<file path="config.mk">
export PLATFORM = asap7
export DESIGN_NAME = apb_master_arb
export DESIGN_NICKNAME = d
export VERILOG_FILES = /design/src/rtl/apb_master_arb.sv
export SDC_FILE = /design/constraint.sdc
export NUM_CORES = 1
export LEC_CHECK = 0
export ABC_AREA = 0
export BUFFER_PORTS_ARGS = -buffer_cell BUFx2_ASAP7_75t_R
export CORE_AREA = 1 1 17 17.2
export CORNER = WC
export CTS_CLUSTER_SIZE = 10
export DETAILED_ROUTE_END_ITERATION = 6
export DIE_AREA = 0 0 18 18.2
export PLACE_DENSITY = 0.88
export SETUP_SLACK_MARGIN = 10.0
export SLEW_MARGIN = 0
export SYNTH_ARGS = -nofsm -noshare
export SYNTH_HDL_FRONTEND = slang
export SYNTH_SLANG_ARGS = --single-unit
</file>
<file path="constraint.sdc">
# times in ps, capacitances in fF
create_clock -name PCLK -period 1835 [get_ports PCLK]
set_clock_uncertainty 10 [all_clocks]
set_input_delay 550.5 -clock PCLK [delete_from_list [all_inputs] [get_ports PCLK]]
set_output_delay 550.5 -clock PCLK [all_outputs]
set_load 0.5 [all_outputs]
</file>
<file path="src/rtl/apb_master_arb.sv">
// rtl/apb_master_arb.sv - two-requester round-robin APB master with PREADY timeout
//
// Purpose: shares one APB master port between req0 (core data port) and
// req1 (debug/DMA). A transfer runs IDLE -> SETUP -> ACCESS -> DONE -> IDLE.
// A stalled slave is aborted after TIMEOUT ACCESS cycles with PREADY low,
// and the transfer returns err=1 with rdata=0.
//
// Ports:
//   PCLK, PRESET                    clock, async active-high reset
//   reqN_valid/addr/write/wdata     requester N transfer request (N=0,1)
//   reqN_done/rdata/err             requester N completion pulse and result
//   PADDR/PSEL/PENABLE/PWRITE/PWDATA  APB master outputs
//   PRDATA/PREADY/PSLVERR           APB slave responses
module apb_master_arb #(
    parameter int unsigned TIMEOUT = 256
) (
    input  logic        PCLK,
    input  logic        PRESET,
    input  logic        req0_valid,
    input  logic [31:0] req0_addr,
    input  logic        req0_write,
    input  logic [31:0] req0_wdata,
    output logic        req0_done,
    output logic [31:0] req0_rdata,
    output logic        req0_err,
    input  logic        req1_valid,
    input  logic [31:0] req1_addr,
    input  logic        req1_write,
    input  logic [31:0] req1_wdata,
    output logic        req1_done,
    output logic [31:0] req1_rdata,
    output logic        req1_err,
    output logic [31:0] PADDR,
    output logic        PSEL,
    output logic        PENABLE,
    output logic        PWRITE,
    output logic [31:0] PWDATA,
    input  logic [31:0] PRDATA,
    input  logic        PREADY,
    input  logic        PSLVERR
);

    localparam logic [15:0] TO = TIMEOUT[15:0];

    typedef enum logic [1:0] {
        S_IDLE   = 2'd0,
        S_SETUP  = 2'd1,
        S_ACCESS = 2'd2,
        S_DONE   = 2'd3
    } state_t;

    state_t      r_state;
    state_t      w_state_nxt;
    logic        r_last_grant;
    logic        r_grant;
    logic [15:0] r_count;

    logic        w_grant_any;
    logic        w_grant_sel;
    logic        w_finish;
    logic        w_timeout;
    logic [15:0] w_count_inc;
    logic [31:0] w_rdata;
    logic        w_err;

    // Saturating increment so a long stall with timeout disabled never wraps.
    assign w_count_inc = (r_count == 16'hFFFF) ? r_count : r_count + 16'd1;

    // Writes and timeouts return zero read data.
    assign w_rdata = (w_timeout || PWRITE) ? 32'd0 : PRDATA;
    assign w_err   = w_timeout | PSLVERR;

    always_comb begin
        w_state_nxt = r_state;
        w_grant_any = 1'b0;
        w_grant_sel = 1'b0;
        w_finish    = 1'b0;
        w_timeout   = 1'b0;
        case (r_state)
            S_IDLE: begin
                if (req0_valid || req1_valid) begin
                    w_grant_any = 1'b1;
                    // On a tie, the requester not granted last time wins.
                    w_grant_sel = req1_valid && (!req0_valid || !r_last_grant);
                    w_state_nxt = S_SETUP;
                end
            end
            S_SETUP: w_state_nxt = S_ACCESS;
            S_ACCESS: begin
                // PREADY takes priority over a timeout hitting on the same edge.
                if (PREADY) begin
                    w_finish    = 1'b1;
                    w_state_nxt = S_DONE;
                end else if ((TO != 16'd0) && (w_count_inc == TO)) begin
                    w_finish    = 1'b1;
                    w_timeout   = 1'b1;
                    w_state_nxt = S_DONE;
                end
            end
            S_DONE:  w_state_nxt = S_IDLE;
            default: w_state_nxt = S_IDLE;
        endcase
    end

    always_ff @(posedge PCLK or posedge PRESET) begin
        if (PRESET) begin
            r_state <= S_IDLE;
        end else begin
            r_state <= w_state_nxt;
        end
    end

    always_ff @(posedge PCLK or posedge PRESET) begin
        if (PRESET) begin
            r_last_grant <= 1'b1;
            r_grant      <= 1'b0;
            r_count      <= 16'd0;
            PADDR        <= 32'd0;
            PWRITE       <= 1'b0;
            PWDATA       <= 32'd0;
            PSEL         <= 1'b0;
            PENABLE      <= 1'b0;
            req0_done    <= 1'b0;
            req1_done    <= 1'b0;
            req0_rdata   <= 32'd0;
            req1_rdata   <= 32'd0;
            req0_err     <= 1'b0;
            req1_err     <= 1'b0;
        end else begin
            if (w_grant_any) begin
                r_grant      <= w_grant_sel;
                r_last_grant <= w_grant_sel;
                PADDR        <= w_grant_sel ? req1_addr  : req0_addr;
                PWRITE       <= w_grant_sel ? req1_write : req0_write;
                PWDATA       <= w_grant_sel ? req1_wdata : req0_wdata;
            end

            if (r_state == S_ACCESS) begin
                if (!PREADY) begin
                    r_count <= w_count_inc;
                end
            end else begin
                r_count <= 16'd0;
            end

            // Results are only written on completion, so they hold until the next done.
            if (w_finish) begin
                if (r_grant) begin
                    req1_rdata <= w_rdata;
                    req1_err   <= w_err;
                end else begin
                    req0_rdata <= w_rdata;
                    req0_err   <= w_err;
                end
            end

            // Bus controls decoded from the next state so they come straight off flops.
            PSEL      <= (w_state_nxt == S_SETUP) || (w_state_nxt == S_ACCESS);
            PENABLE   <= (w_state_nxt == S_ACCESS);
            req0_done <= (w_state_nxt == S_DONE) && !r_grant;
            req1_done <= (w_state_nxt == S_DONE) && r_grant;
        end
    end

endmodule

</file>
==> run metrics <==
CP Capture Type primary output; largest family of logic cells by synthesized area compound AO/OA/AOI/OAI gates; initial drt markers 241; M4 WL 578 um; CTS Buf Count 17; RD Place Congestion 0.6066; leakage power 1662 nW; Resize count post-CTS 0; Hold Path Class reg -> reg; critical path buffer and inverter count 2; register area share after synthesis 0.4673; CTS Root Cell BUFx4; CP cell instances INVx1, BUFx2; Worst EP arrival 398 ps; peak supply drop 0.9298 mV; grt ovf 0; run status finished, final reports clean; hold buffers post-CTS 0; Nets 1520; final core occ 0.6209; number of antenna cells inserted 0; Tmin final 958.4 ps; Synth Warn # 1; Row Count 59; max_slew headroom 0.09436; critical-path maximum fanout 14; CP Launch Type register; Slowest Stage Delay on Critical Path 120 ps; area share of fa/ha/maj cells after synthesis 0; delay-heaviest family, CP buffers and inverters; Die W 18 um; Final period util 0.5223; Mapped Cells 942; max_cap viols 0; Seq cells post-synth 155; final hold violation count 0; # port buffers 302; Mapped Avg Cell Area 0.1335 um2; largest net degree at the start of global routing 88; DR WL M3 1.377 mm; leading cell type in the layout, fill and taps excluded BUFx2; Initial Utilization 0.4955; worst-margin pin slew 289.8 ps; IO Pins 303; Bufs on Longest Clock Path 2; layout cell share with drive strength beyond 1 0.4293; Setup-failing EPs final 0; fill count 1271; Netlist cell types 33; global-route usage over all layers 0.1127; Power per Cell Area 2246 nW/um2; most frequent cells in the layout 313 x BUFx2, 195 x INVx1, 155 x DFFASRHQNx1, 155 x TIEHIx1, 102 x AO21x1; first-pass GRT wire length 4.784 mm; xor/xnor share of the synthesized area 0.002551; top layer in use M5; Critical Path RT 1275 ps; Die H 18.20 um; worst setup margin 876.6 ps; HPWL Detailed 2.288 mm; area share of and/or/nand/nor cells after synthesis 0.1738; vias in the first global route 9440; postcts setup bufs 0; final WL 3.027 mm; Syn Std Cell Area 125.7 um2; f_max 1.043 GHz; CTS tree done; Die Footprint 327.6 um2; H-Tree Depth 4; post-synthesis compound-gate area fraction 0.2285; DRT Pass-1 Iters 4; DR vias 9862; clock-pin slew on the worst setup and hold paths 26 ps; DP Worst Slack 830.8 ps; RSZ-0062 raised after global routing false; Pins Over Slew Limit 0; antenna-violating nets left 0; worst skew pair latency 126 ps; setup TNS 0 ps; M2 layer wirelength in the final routing 974 um; average via count per standard cell 6.650; Core Region 253.8 um2; Avg WL per Cell 2.041 um; DRC 0; Crit-path slowest cell DFFASRHQNx1; Setup CP Type reg -> out; Layout area overhead 25.30%; Sink Count 155
metrics by stage:
step / power [mW] / std cells / hold slack [ps] / area [um2]
floorplan: 0.2357 / 1096 / 70.67 / 132.5
global placement: 0.2806 / 1451 / 75.46 / 151.5
detailed placement: 0.2837 / 1451 / 73.53 / 151.5
CTS: 0.3551 / 1483 / 75.31 / 157.6
global route: 0.3675 / 1483 / 78.83 / 157.6
finish: 0.3539 / 1483 / 76.75 / 157.6
cells in the mapped netlist:
| library cell | n | area share |
|---|---|---|
| AND2x2 | 45 | 0.031 |
| AND3x1 | 21 | 0.015 |
| AND3x2 | 1 | 0.00081 |
| AND4x1 | 1 | 0.00081 |
| AND4x2 | 1 | 0.00093 |
| AO21x1 | 102 | 0.071 |
| AO21x2 | 1 | 0.00081 |
| AO31x2 | 1 | 0.0019 |
| AO32x1 | 2 | 0.0019 |
| AOI211x1 | 1 | 0.0014 |
| AOI21x1 | 2 | 0.0019 |
| AOI22x1 | 1 | 0.0012 |
| BUFx12f | 8 | 0.017 |
| BUFx2 | 65 | 0.038 |
| BUFx3 | 2 | 0.0014 |
| BUFx6f | 3 | 0.0035 |
| DFFASRHQNx1 | 155 | 0.47 |
| INVx1 | 196 | 0.068 |
| NAND2x1 | 28 | 0.019 |
| NAND3x1 | 1 | 0.0013 |
| NOR2x1 | 2 | 0.0014 |
| NOR3x1 | 4 | 0.0051 |
| NOR3x2 | 1 | 0.0023 |
| OA211x2 | 79 | 0.073 |
| OA21x2 | 6 | 0.0049 |
| OAI21x1 | 76 | 0.071 |
| OR2x2 | 101 | 0.070 |
| OR3x1 | 14 | 0.0097 |
| OR4x1 | 16 | 0.013 |
| OR5x1 | 3 | 0.0028 |
| TIEHIx1 | 1 | 0.00035 |
| XNOR2x2 | 1 | 0.0013 |
| XOR2x2 | 1 | 0.0013 |
worst reg2reg max path: cells and delay by family, from the launching register on:
kind | cells | stage delay, ps
xor gates and xnor gates | 1 | 52
DFF | 1 | 129
and+or+nand+nor | 5 | 459
buffers and inverters | 1 | 136
flip-flops by register name (all words and copies together) (netlist names):
signal / cells
r_last_grant: 1
PWRITE: 1
r_count: 16
PSEL: 1
req0_rdata: 32
req0_done: 1
req0_err: 1
PADDR: 32
PWDATA: 32
req1_err: 1
req1_rdata: 32
r_grant: 1
r_state: 2
req1_done: 1
PENABLE: 1
layer usage:
layer  vias to the layer above  global-route usage
M1                        3670                   -
M2                        5180              0.2442
M3                         901              0.2135
M4                         111             0.07390
M5                           0             0.02688
M6                           0                   0
M7                           -                   0
path summary, 6_finish.rpt:
kind	start	endpoint	slack, ps	cells past startpoint
worst max-delay path	PWRITE	PWRITE	877	2
max in group asynchronous	PRESET	r_count[9]	1106	3
min in group asynchronous	PRESET	req1_rdata[7]	457	2
worst min-delay path	PWDATA[0]	PWDATA[0]	77	1
worst max register to register	r_count[0]	req0_done	1019	7
worst min register to register	PWDATA[0]	PWDATA[0]	77	1
cell families after synthesis:
| group | count (synthesis) |
|---|---|
| AND/OR/NAND/NOR | 239 |
| AO/OA/AOI/OAI | 271 |
| buffers and inverters | 274 |
| XOR/XNOR | 2 |
| flip-flops | 155 |
| other | 1 |
report_power, final:
group | leakage, nW | internal [mW] | switching (mW) | total [mW]
Clock | 101 | 0.0364 | 0.0352 | 0.0718
Sequential | 333 | 0.113 | 0.0146 | 0.128
Combinational | 1230 | 0.0802 | 0.0722 | 0.154
Total | 1660 | 0.230 | 0.122 | 0.354
cell type report:
| cell class | instances | area, um2 | area share |
|---|---|---|---|
| clock inverter | 13 | 2.362 | 0.01499 |
| tie | 155 | 6.780 | 0.04303 |
| timing repair buffer | 315 | 23.04 | 0.1462 |
| clock buffer | 19 | 3.645 | 0.02314 |
| inverter | 196 | 8.617 | 0.05469 |
| tap | 118 | 3.441 | 0.02184 |
| multi-input combinational | 512 | 50.91 | 0.3232 |
| sequential | 155 | 58.76 | 0.3729 |
Note: power is estimated with default switching activity, not from simulation.
